==> config.mk <==
export PLATFORM = ihp-sg13g2
export DESIGN_NAME = psram_pwr_seq
export DESIGN_NICKNAME = d
export VERILOG_FILES = /design/src/rtl/psram_pwr_seq.sv
export SDC_FILE = /design/constraint.sdc
export NUM_CORES = 1
export LEC_CHECK = 0
export BUFFER_PORTS_ARGS = -buffer_cell sg13g2_buf_1
export CELL_PAD_IN_SITES_DETAIL_PLACEMENT = 2
export CELL_PAD_IN_SITES_GLOBAL_PLACEMENT = 2
export CORE_ASPECT_RATIO = 1.5
export CORE_MARGIN = 24
export CORE_UTILIZATION = 42
export DETAILED_ROUTE_END_ITERATION = 12
export PLACE_DENSITY = 0.95
export SLEW_MARGIN = 20
export SYNTH_ARGS = -nofsm -noshare
export SYNTH_HDL_FRONTEND = slang
export SYNTH_SLANG_ARGS = --single-unit
==> constraint.sdc <==
create_clock -name clk -period 3.5 [get_ports clk]
set_input_delay 0.35 -clock clk [delete_from_list [all_inputs] [get_ports clk]]
set_output_delay 0.35 -clock clk [all_outputs]
set_load 0.01 [all_outputs]
==> src/rtl/psram_pwr_seq.sv <==
// Power-up sequencer for a PSRAM controller: filters PLL lock, holds the controller
// in reset, waits out the power-up time, then handshakes the init sequence.
module psram_pwr_seq #(
  parameter int LOCK_FILTER  = 64,
  parameter int RST_HOLD     = 16,
  parameter int PWRUP_CYCLES = 8100,
  parameter int INIT_TIMEOUT = 1024
) (
  input  logic       clk,
  input  logic       rst,
  input  logic       pll_lock,
  input  logic       init_ack,
  output logic       ctrl_rst,
  output logic       init_req,
  output logic       ready,
  output logic [7:0] lock_loss_cnt,
  output logic [7:0] timeout_cnt,
  output logic [2:0] state
);

  localparam int MAX_AB = (LOCK_FILTER > RST_HOLD) ? LOCK_FILTER : RST_HOLD;
  localparam int MAX_CD = (PWRUP_CYCLES > INIT_TIMEOUT) ? PWRUP_CYCLES : INIT_TIMEOUT;
  localparam int MAX_CNT = (MAX_AB > MAX_CD) ? MAX_AB : MAX_CD;
  localparam int CNT_W = (MAX_CNT < 2) ? 1 : $clog2(MAX_CNT);

  localparam logic [CNT_W-1:0] LD_FILTER = CNT_W'(LOCK_FILTER - 1);
  localparam logic [CNT_W-1:0] LD_HOLD   = CNT_W'(RST_HOLD - 1);
  localparam logic [CNT_W-1:0] LD_PWRUP  = CNT_W'(PWRUP_CYCLES - 1);
  localparam logic [CNT_W-1:0] LD_INIT   = CNT_W'(INIT_TIMEOUT - 1);

  typedef enum logic [2:0] {
    S_IDLE   = 3'd0,
    S_FILTER = 3'd1,
    S_HOLD   = 3'd2,
    S_PWRUP  = 3'd3,
    S_INIT   = 3'd4,
    S_READY  = 3'd5
  } state_t;

  function automatic logic [7:0] sat_inc8(input logic [7:0] v);
    return (v == 8'hFF) ? v : v + 8'd1;
  endfunction

  function automatic logic [CNT_W-1:0] dec_floor0(input logic [CNT_W-1:0] v);
    return (v == '0) ? v : v - CNT_W'(1);
  endfunction

  logic             lock_p0;
  logic             lock_s;
  state_t           st_q;
  state_t           st_nxt;
  logic [CNT_W-1:0] cnt_q;
  logic [CNT_W-1:0] cnt_nxt;
  logic             loss_inc;
  logic             to_inc;
  logic             ctrl_rst_nxt;
  logic             init_req_nxt;
  logic             ready_nxt;

  // Stage p0/p1: two-flop synchronizer for the asynchronous lock input
  always_ff @(posedge clk) begin
    if (rst) begin
      lock_p0 <= 1'b0;
      lock_s  <= 1'b0;
    end else begin
      lock_p0 <= pll_lock;
      lock_s  <= lock_p0;
    end
  end

  // Next-state: one shared down-counter, reloaded whenever a state is entered
  always_comb begin
    st_nxt   = st_q;
    cnt_nxt  = dec_floor0(cnt_q);
    loss_inc = 1'b0;
    to_inc   = 1'b0;
    case (st_q)
      S_IDLE: begin
        if (lock_s) begin
          st_nxt  = S_FILTER;
          cnt_nxt = LD_FILTER;
        end
      end
      S_FILTER: begin
        if (!lock_s) begin
          st_nxt  = S_IDLE;
          cnt_nxt = '0;
        end else if (cnt_q == '0) begin
          st_nxt  = S_HOLD;
          cnt_nxt = LD_HOLD;
        end
      end
      S_HOLD: begin
        if (!lock_s) begin
          st_nxt   = S_IDLE;
          cnt_nxt  = '0;
          loss_inc = 1'b1;
        end else if (cnt_q == '0) begin
          st_nxt  = S_PWRUP;
          cnt_nxt = LD_PWRUP;
        end
      end
      S_PWRUP: begin
        if (!lock_s) begin
          st_nxt   = S_IDLE;
          cnt_nxt  = '0;
          loss_inc = 1'b1;
        end else if (cnt_q == '0) begin
          st_nxt  = S_INIT;
          cnt_nxt = LD_INIT;
        end
      end
      S_INIT: begin
        // Lock loss beats ack, and ack beats timeout
        if (!lock_s) begin
          st_nxt   = S_IDLE;
          cnt_nxt  = '0;
          loss_inc = 1'b1;
        end else if (init_ack) begin
          st_nxt  = S_READY;
          cnt_nxt = '0;
        end else if (cnt_q == '0) begin
          st_nxt  = S_HOLD;
          cnt_nxt = LD_HOLD;
          to_inc  = 1'b1;
        end
      end
      S_READY: begin
        if (!lock_s) begin
          st_nxt   = S_IDLE;
          cnt_nxt  = '0;
          loss_inc = 1'b1;
        end
      end
      default: begin
        st_nxt  = S_IDLE;
        cnt_nxt = '0;
      end
    endcase
  end

  // Outputs are decoded from the next state so they flip on the same edge as state
  always_comb begin
    ctrl_rst_nxt = (st_nxt == S_IDLE) || (st_nxt == S_FILTER) || (st_nxt == S_HOLD);
    init_req_nxt = (st_nxt == S_INIT);
    ready_nxt    = (st_nxt == S_READY);
  end

  // Stage p2: state, counter and registered outputs
  always_ff @(posedge clk) begin
    if (rst) begin
      st_q          <= S_IDLE;
      cnt_q         <= '0;
      ctrl_rst      <= 1'b1;
      init_req      <= 1'b0;
      ready         <= 1'b0;
      lock_loss_cnt <= 8'd0;
      timeout_cnt   <= 8'd0;
    end else begin
      st_q     <= st_nxt;
      cnt_q    <= cnt_nxt;
      ctrl_rst <= ctrl_rst_nxt;
      init_req <= init_req_nxt;
      ready    <= ready_nxt;
      if (loss_inc) lock_loss_cnt <= sat_inc8(lock_loss_cnt);
      if (to_inc)   timeout_cnt   <= sat_inc8(timeout_cnt);
    end
  end

  assign state = st_q;

endmodule

==> impl_metrics.json, run 1 <==
{
  "synth-main-ff-cell": "dfrbpq_1",
  "synth-xor-area-share_pct": 4.957,
  "dr_total_vias": 1976,
  "yosys-top-cells-count": "37 x dfrbpq_1, 24 x a21oi_1, 19 x nor2_1, 18 x o21ai_1, 15 x nor2b_1",
  "dpl_cell_area_um2": 4229,
  "wl_per_cell_um": 26.41,
  "ant_nets": 0,
  "yosysMostFrequentCell": "dfrbpq_1",
  "synth_cell_type_count": 29,
  "fp.dieH_um": 164.6,
  "tapCellCount": 0,
  "fmax_ghz": 0.6152,
  "hold_path.class": "in2reg",
  "worstPathRequired_ns": 3.60,
  "synthMuxAreaShare_pct": 0,
  "totalWireLength_um": 8240,
  "wl_metal2_um": 5033,
  "synth-seq-cells": 37,
  "drtIter0Drc": 131,
  "yosysWarningCount": 1,
  "min_period_over_period_pct": 46.44,
  "cts-buffers-inserted": 9,
  "drcViolationCount": 0,
  "core-area_um2": 8764,
  "final_area_um2": 4376,
  "antenna_found_initial": 0,
  "cts.path.max_buffers": 2,
  "rsz0062_at_grt": "false",
  "cts_tree": "built",
  "port_buffers": 25,
  "fin_crit_ns": 1.626,
  "netlist_top_cells_area": "dfrbpq_1 48%, a21oi_1 5.7%, o21ai_1 4.3%",
  "start_util_pct": 43.44,
  "p_per_area_nw_per_um2": 277.1,
  "drv_fanout": 0,
  "path_class": "reg2reg",
  "max_stage_delay_ns": 0.30,
  "grtUsageTotal_pct": 5.897,
  "synth_area_um2": 3807,
  "path_cells": "or4_1 > nor3_2 > nand2_1 > buf_1 > o21ai_1 > a221oi_1",
  "io-pin-count": 26,
  "drv_cap": 0,
  "syn_area_per_cell_um2": 15.99,
  "ctsResizeCount": 0,
  "grt_pass1_vias": 1996,
  "grt_pass1_wl_um": 13360,
  "worst_ep_arrival_time_ns": 1.73,
  "root_buffer": "buf_4",
  "fin_skew_ns": 0.003887,
  "syn_inst": 238,
  "ctsHoldBuffers": 0,
  "drtPass1Iterations": 7,
  "die_w_um": 125.7,
  "worstMarginPinSlew_ns": 0.3380,
  "hold_viol": 0,
  "synth_comb_area_leader": "simple AND/OR/NAND/NOR gates",
  "place.gp.congestion": 0.4812,
  "yosysSeqAreaShare_pct": 47.62,
  "clkTransAtPathRegs_ns": 0.04,
  "syn_to_final_growth_pct": 14.97,
  "clock_sinks": 37,
  "drv_slew": 0,
  "grt_max_degree": 9,
  "cts_setup_buffers": 0,
  "gr-total-overflow": 0,
  "setup_viol": 0,
  "hpwl_um": 6338,
  "slew_headroom_pct": 86.52,
  "tns_ns": 0,
  "htree_levels": 3,
  "wl_metal4_um": 266,
  "status": "finished clean",
  "cp_max_fo": 8,
  "start_kind": "register",
  "crit_slowest_cell": "or4_1",
  "synth_top_cell_by_area": "dfrbpq_1",
  "leakage_nw": 277.8,
  "drive_gt1_share_pct": 3.846,
  "synth_top_area_share_pct": 47.62,
  "clkLatencyLatePin_ns": 0.23,
  "wl_metal3_um": 2941,
  "synth-compound-area-share_pct": 14.68,
  "nets": 315,
  "synth-simple-area-share_pct": 28.36,
  "antennaDiodeCount": 0,
  "fp-row-count": 30,
  "peakVddDrop_v": 0.002279,
  "viasPerCell": 6.333,
  "critPathCaptureType": "register",
  "die_area_um2": 20690
}
layout make-up:
class	instances	area (µm²)
tie cells	37	268.5
inverters	7	38.10
repair buffers	39	283.0
clock inverters	3	16.33
clock buffers	9	130.6
multi-input cells	180	1827
fillers	600	4387
flip-flops and latches	37	1813
flip-flops by register name (all words and copies together), names as in the netlist:
name / flops
cnt_q: 13
ctrl_rst: 1
init_req: 1
lock_loss_cnt: 8
lock_p0: 1
lock_s: 1
ready: 1
state: 3
timeout_cnt: 8
layer usage:
metal	up-vias	track usage (%)	part of all wire [%]
Metal3	50	7.179	36
Metal4	0	0	3.2
Metal2	926	17.82	61
Metal1	1000	-	-
Metal5	-	0	0
cells by family after synthesis:
logic type | count (synthesis)
xor+xnor | 13
simple gates | 112
buf+inv | 20
other cells | 1
compound gates | 55
flops | 37
worst max-delay path: cells and delay by family, from the launching register on:
| kind | cells | cell delay [ns] |
|---|---|---|
| AO/OA/AOI/OAI | 2 | 0.21 |
| buffers and inverters | 1 | 0.19 |
| flip-flops | 1 | 0.22 |
| AND/OR/NAND/NOR | 3 | 0.87 |
final timing paths:
check	start	to	slack, ns	cells past startpoint
max	cnt_q[0]	cnt_q[2]	1.87	6
min	pll_lock	lock_p0	0.27	2
max reg2reg	cnt_q[0]	cnt_q[2]	1.87	6
min reg2reg	lock_p0	lock_s	0.27	1
power breakdown:
group	internal, mW	switching [mW]
logic	0.127	0.196
registers	0.656	0.0365
clock network	0.0967	0.0997
total	0.880	0.332
cells in the final DEF (no fill, tap or decap), drive strengths merged, types with 9 or more instances in the layout:
cell    instances
buf            48
dfrbpq         37
tiehi          37
a21oi          24
nor2           19
o21ai          18
nor2b          15
nor3           15
nand2          12
inv            10
a221oi          9
through the flow:
stage | power (mW) | setup WS (ns) | cells | utilization [%] | hold WS (ns)
floorplan | 0.9523 | 2.246 | 274 | - | 0.2464
global placement | 1.003 | 1.979 | 300 | 48.26 | 0.2476
detailed placement | 1.017 | 1.903 | 300 | 48.26 | 0.2612
CTS | 1.219 | 1.898 | 312 | 49.94 | 0.2569
global route | 1.284 | 1.736 | 312 | 49.94 | 0.2476
finish | 1.213 | 1.874 | 312 | 49.94 | 0.2683
Note: power is estimated with default switching activity, not from simulation.
==> inputs of run 2 (changes only) <==
- ABC_AREA: not set -> 1
- CORE_UTILIZATION: 42 -> 37
- PLACE_DENSITY: 0.95 -> 0.92
- clock period: 3.5 -> 1.5 ns (I/O delays scaled with it)
==> impl_metrics.json, run 2 <==
{
  "status": "finished clean",
  "max_stage_delay_ns": 0.19,
  "critPathCaptureType": "register",
  "timing.rr.start": "cnt_q[1]",
  "fp-row-count": 31,
  "yosysSeqAreaShare_pct": 50.76,
  "whs_ns": 0.07305,
  "placed_cells": 317,
  "grt_max_degree": 9,
  "dr_total_vias": 1763,
  "tapCellCount": 0,
  "syn_to_final_growth_pct": 21.04,
  "htree_levels": 3,
  "synth-main-ff-cell": "dfrbpq_1",
  "ant_nets": 0,
  "synth_top_area_share_pct": 50.76,
  "cts.path.max_buffers": 2,
  "reg_top3": "cnt_q x13, lock_loss_cnt x8, timeout_cnt x8",
  "final_cell_mix": "44 x buf_1, 37 x tiehi, 35 x dfrbpq_1",
  "clkLatencyLatePin_ns": 0.23,
  "fin_cells": 335,
  "p_per_area_nw_per_um2": 646.6,
  "yosysMostFrequentCell": "dfrbpq_1",
  "die_w_um": 128.2,
  "gr-total-overflow": 0,
  "path_cells": "nor2_2 > nand3_1 > nor3_2 > nand4_1 > buf_4 > nand2_2 > nand3_1 > buf_4 > nor2_2 > nor2_1 > nor3_1",
  "min_period_over_period_pct": 94.44,
  "yosysWarningCount": 1,
  "tns_ns": 0,
  "grtUsageTotal_pct": 5.322,
  "syn_inst": 244,
  "synth-seq-cells": 37,
  "nets": 338,
  "layout.cells.most_common": "buf_1",
  "totalWireLength_um": 7974,
  "worstMarginPinSlew_ns": 0.2762,
  "hold_viol": 0,
  "cp_max_fo": 7,
  "grt_pass1_wl_um": 12460,
  "r2r_setup_slack_ns": 0.08,
  "synth_cell_type_count": 24,
  "yosys-top-cells-count": "37 x dfrbpq_1, 34 x nand2_1, 33 x nor2_1, 31 x inv_1, 27 x a21oi_1",
  "path_class": "reg2reg",
  "fp.dieH_um": 168.3,
  "fmax_ghz": 0.7059,
  "min_to": "lock_p0",
  "r2r_end": "timeout_cnt[3]",
  "regMostFlops": "cnt_q",
  "drtIter0Drc": 61,
  "wl_per_cell_um": 23.80,
  "start_util_pct": 38.01,
  "synth_top_cell_by_area": "dfrbpq_1",
  "port_buffers": 25,
  "io-pin-count": 26,
  "hpwl_um": 6160,
  "reg2reg_depth": 11,
  "start_kind": "register",
  "hold_path.class": "in2reg",
  "drv_fanout": 0,
  "setup_viol": 0,
  "cts-buffers-inserted": 9,
  "cts_tree": "built",
  "drtPass1Iterations": 4,
  "antennaDiodeCount": 0,
  "clock_sinks": 37,
  "viasPerCell": 5.263,
  "drive_gt1_share_pct": 8.358,
  "synth_area_um2": 3571,
  "netlist_top_cells_area": "dfrbpq_1 51%, nand2_1 6.9%, a21oi_1 6.9%",
  "drv_slew": 0,
  "peakVddDrop_v": 0.005384,
  "fin_skew_ns": 0.005162,
  "hold_path_depth": 2,
  "largest_reg_flops": 13,
  "fin_crit_ns": 1.417,
  "worst_ep_arrival_time_ns": 1.52,
  "worstPathRequired_ns": 1.60,
  "crit_slowest_cell": "dfrbpq_2",
  "drcViolationCount": 0,
  "leakage_nw": 319.1,
  "syn_area_per_cell_um2": 14.63,
  "drv_cap": 0,
  "worstHoldStart": "pll_lock",
  "clkTransAtPathRegs_ns": 0.04,
  "grt_pass1_vias": 1845,
  "place.gp.congestion": 0.4607,
  "antenna_found_initial": 0,
  "core-area_um2": 9393,
  "root_buffer": "buf_4",
  "slew_headroom_pct": 88.98,
  "die_area_um2": 21580
}
==> run 2: changes by cell type after synthesis, moves of 5 or more <==
cell      before  now
nor4_1         8    3
nor2_1        19   33
inv_1          7   31
nand2_1       12   34
o21ai_1       18   12
buf_1          7    1
or2_1          5    0
or3_1          6    0
a221oi_1       9    0
==> run 2: where the power goes <==
part / switching (mW) / total [mW] / internal, mW
Combinational: 0.419 / 0.739 / 0.320
Clock: 0.239 / 0.465 / 0.226
Sequential: 0.0617 / 1.59 / 1.53
Total: 0.719 / 2.79 / 2.07
==> run 2: stage by stage <==
step                      utilization, %  setup WS [ns]  cell area, µm²  power (mW)
after floorplan                        -         0.2606            3832       2.103
after global placement             43.42         0.1085            4079       2.235
after detailed placement           43.42       0.005813            4079       2.275
after CTS                          45.06        0.02782            4233       2.747
after global routing               46.01       -0.02188            4322       2.959
final                              46.01        0.08335            4322       2.795
==> run 2: layout make-up <==
cell class	count	area, µm²
fillers	670	5071
flip-flops and latches	37	1816
multi-input cells	170	1539
repair buffers	48	381.0
tie cells	37	268.5
inverters	31	170.6
clock buffers	9	130.6
clock inverters	3	16.33
==> run 2: what timing repair did <==
action / CTS / global route
hold buffers: 0 / 0
setup buffers: 1 / 5
setup endpoints to repair: 2 / 17
gates resized for setup: 0 / 13
pin swaps: 1 / 5
==> run 2: routing by layer <==
metal,wire [µm],global-route usage (%),vias up
Metal1,-,-,964
Metal2,5269,16.11,774
Metal3,2582,6.233,25
Metal4,122,0,0
Metal5,0,0,-
==> run 2: worst max-delay path by stage <==
stage,startpoint,slack (ns),to,cells after the start
2_1_floorplan,timeout_cnt[0],0.26,timeout_cnt[4],10
3_3_place_gp,timeout_cnt[0],0.11,timeout_cnt[4],10
3_5_place_dp,timeout_cnt[0],0.006,timeout_cnt[4],10
4_1_cts,cnt_q[0],0.03,timeout_cnt[3],11
5_1_grt,cnt_q[1],-0.02,timeout_cnt[4],11
6_report,cnt_q[1],0.08,timeout_cnt[3],11
==> run 2: cells by family (layout without fill, tap and decap cells) <==
kind of cell	count (synthesis)	in the layout	share of synthesized area, %
flops	37	37	50.76
other cells	1	37	0.2033
xor+xnor	8	8	3.252
compound gates	40	40	10.21
simple gates	122	122	29.01
buf+inv	36	91	6.555
==> run 2: worst max-delay path: cells and delay by family, from the launching register on <==
kind                   cells  cell delay [ns]
DFF                        1             0.19
buffers and inverters      2             0.27
and+or+nand+nor            9             0.82
==> inputs of run 3 (changes only) <==
- REMOVE_ABC_BUFFERS: not set -> 1
==> impl_metrics.json, run 3 (synthesized netlist as in run 2, its figures left out) <==
{
  "tapCellCount": 0,
  "drv_cap": 0,
  "cts_tree": "built",
  "p_per_area_nw_per_um2": 639.5,
  "path_cells": "inv_1 > nand4_1 > a21oi_1 > nand3_1 > buf_2 > buf_2 > o21ai_1 > nor2_1",
  "clkTransAtPathRegs_ns": 0.04,
  "drive_gt1_share_pct": 7.485,
  "place.gp.congestion": 0.4621,
  "core-area_um2": 9393,
  "wl_metal2_um": 4890,
  "drv_slew": 0,
  "fin_cells": 334,
  "reg_top3": "cnt_q x13, lock_loss_cnt x8, timeout_cnt x8",
  "die_area_um2": 21580,
  "syn_to_final_growth_pct": 19.82,
  "path_class": "reg2reg",
  "ant_nets": 0,
  "wl_per_cell_um": 22.70,
  "crit_slowest_cell": "dfrbpq_1",
  "worstMarginPinSlew_ns": 0.3025,
  "wl_metal3_um": 2615,
  "layout.cells.most_common": "buf_1",
  "clock_sinks": 37,
  "setup_viol": 0,
  "worst_slack_ns": 0.09859,
  "worstPathRequired_ns": 1.61,
  "grt_max_degree": 9,
  "drv_fanout": 0,
  "cp_max_fo": 8,
  "root_buffer": "buf_4",
  "crit_path_frequent_cell": "buf_2",
  "timing.rr.start": "state[0]",
  "port_buffers": 25,
  "tns_ns": 0,
  "regMostFlops": "cnt_q",
  "nets": 337,
  "fp.dieH_um": 168.3,
  "fin_skew_ns": 0.005401,
  "r2r_setup_slack_ns": 0.1,
  "antennaDiodeCount": 0,
  "fp-row-count": 31,
  "worst_ep_arrival_time_ns": 1.51,
  "r2r_end": "timeout_cnt[2]",
  "cts-buffers-inserted": 9,
  "worstHoldStart": "pll_lock",
  "cp_top_family": "buffers and inverters",
  "final_cell_mix": "43 x buf_1, 37 x tiehi, 36 x dfrbpq_1",
  "fmax_ghz": 0.7136,
  "peakVddDrop_v": 0.005188,
  "max_stage_delay_ns": 0.26,
  "gr-total-overflow": 0,
  "fin_util_pct": 45.55,
  "dpl_cell_area_um2": 4068,
  "totalWireLength_um": 7581,
  "start_kind": "register",
  "start_util_pct": 38.01,
  "cp-startpoint": "state[0]",
  "fin_crit_ns": 1.401,
  "final_area_um2": 4278,
  "grt_pass1_vias": 1886,
  "reg2reg_depth": 8,
  "clkLatencyLatePin_ns": 0.23,
  "htree_levels": 3,
  "wl_metal4_um": 75,
  "largest_reg_flops": 13,
  "path_depth": 8,
  "die_w_um": 128.2,
  "antenna_found_initial": 0,
  "cp_num_buf_inv": 3,
  "drtIter0Drc": 81,
  "hpwl_um": 6015,
  "drcViolationCount": 0,
  "io-pin-count": 26,
  "endpoint": "timeout_cnt[2]",
  "min_period_over_period_pct": 93.43,
  "slew_headroom_pct": 87.94,
  "dp_slack_ns": 0.06468,
  "grt_pass1_wl_um": 12430,
  "placed_cells": 316,
  "grtUsageTotal_pct": 5.255,
  "hold_viol": 0,
  "hold_path.class": "in2reg",
  "status": "finished clean",
  "drtPass1Iterations": 4,
  "dr_total_vias": 1734,
  "cts.path.max_buffers": 2,
  "critPathCaptureType": "register",
  "viasPerCell": 5.192,
  "leakage_nw": 318.7
}
-- run 3: how the worst min path moves through the flow --
stage                            end  slack, ns  depth (start not counted)
floorplan           lock_loss_cnt[7]       0.20                          1
global placement              lock_s       0.25                          1
detailed placement            lock_s       0.26                          1
CTS                          lock_p0       0.06                          2
global route                 lock_p0       0.04                          2
finish                       lock_p0       0.07                          2
-- run 3: metal layers --
layer | up-vias | global-route usage, % | share of wire (%)
Metal1 | 961 | - | -
Metal4 | 0 | 0 | 0.99
Metal5 | - | 0 | 0
Metal3 | 18 | 6.755 | 34
Metal2 | 755 | 15.16 | 65
-- run 3: final cells by class --
class                   count  area, µm²
clock inverters             3      16.33
multi-input cells         170       1531
repair buffers             47      348.4
flip-flops and latches     37       1814
clock buffers               9      130.6
inverters                  31      168.7
fillers                   673       5115
tie cells                  37      268.5
-- run 3: where the power goes --
part / internal (mW) / total, mW / switching, mW
combinational: 0.285 / 0.689 / 0.404
clock: 0.226 / 0.455 / 0.229
sequential: 1.53 / 1.59 / 0.0639
-- run 3: metrics by stage --
step | power (mW) | hold WS (ns)
finish | 2.736 | 0.07080
global route | 2.912 | 0.04299
CTS | 2.723 | 0.05704
detailed placement | 2.261 | 0.2593
global placement | 2.226 | 0.2485
floorplan | 2.058 | 0.2027
-- run 3: timing repair --
item,in CTS,in global routing
endpoints found under the setup margin,0,8
endpoints found under the hold margin,0,0
setup buffers,0,6
gates resized for setup,0,7
hold buffers,0,0
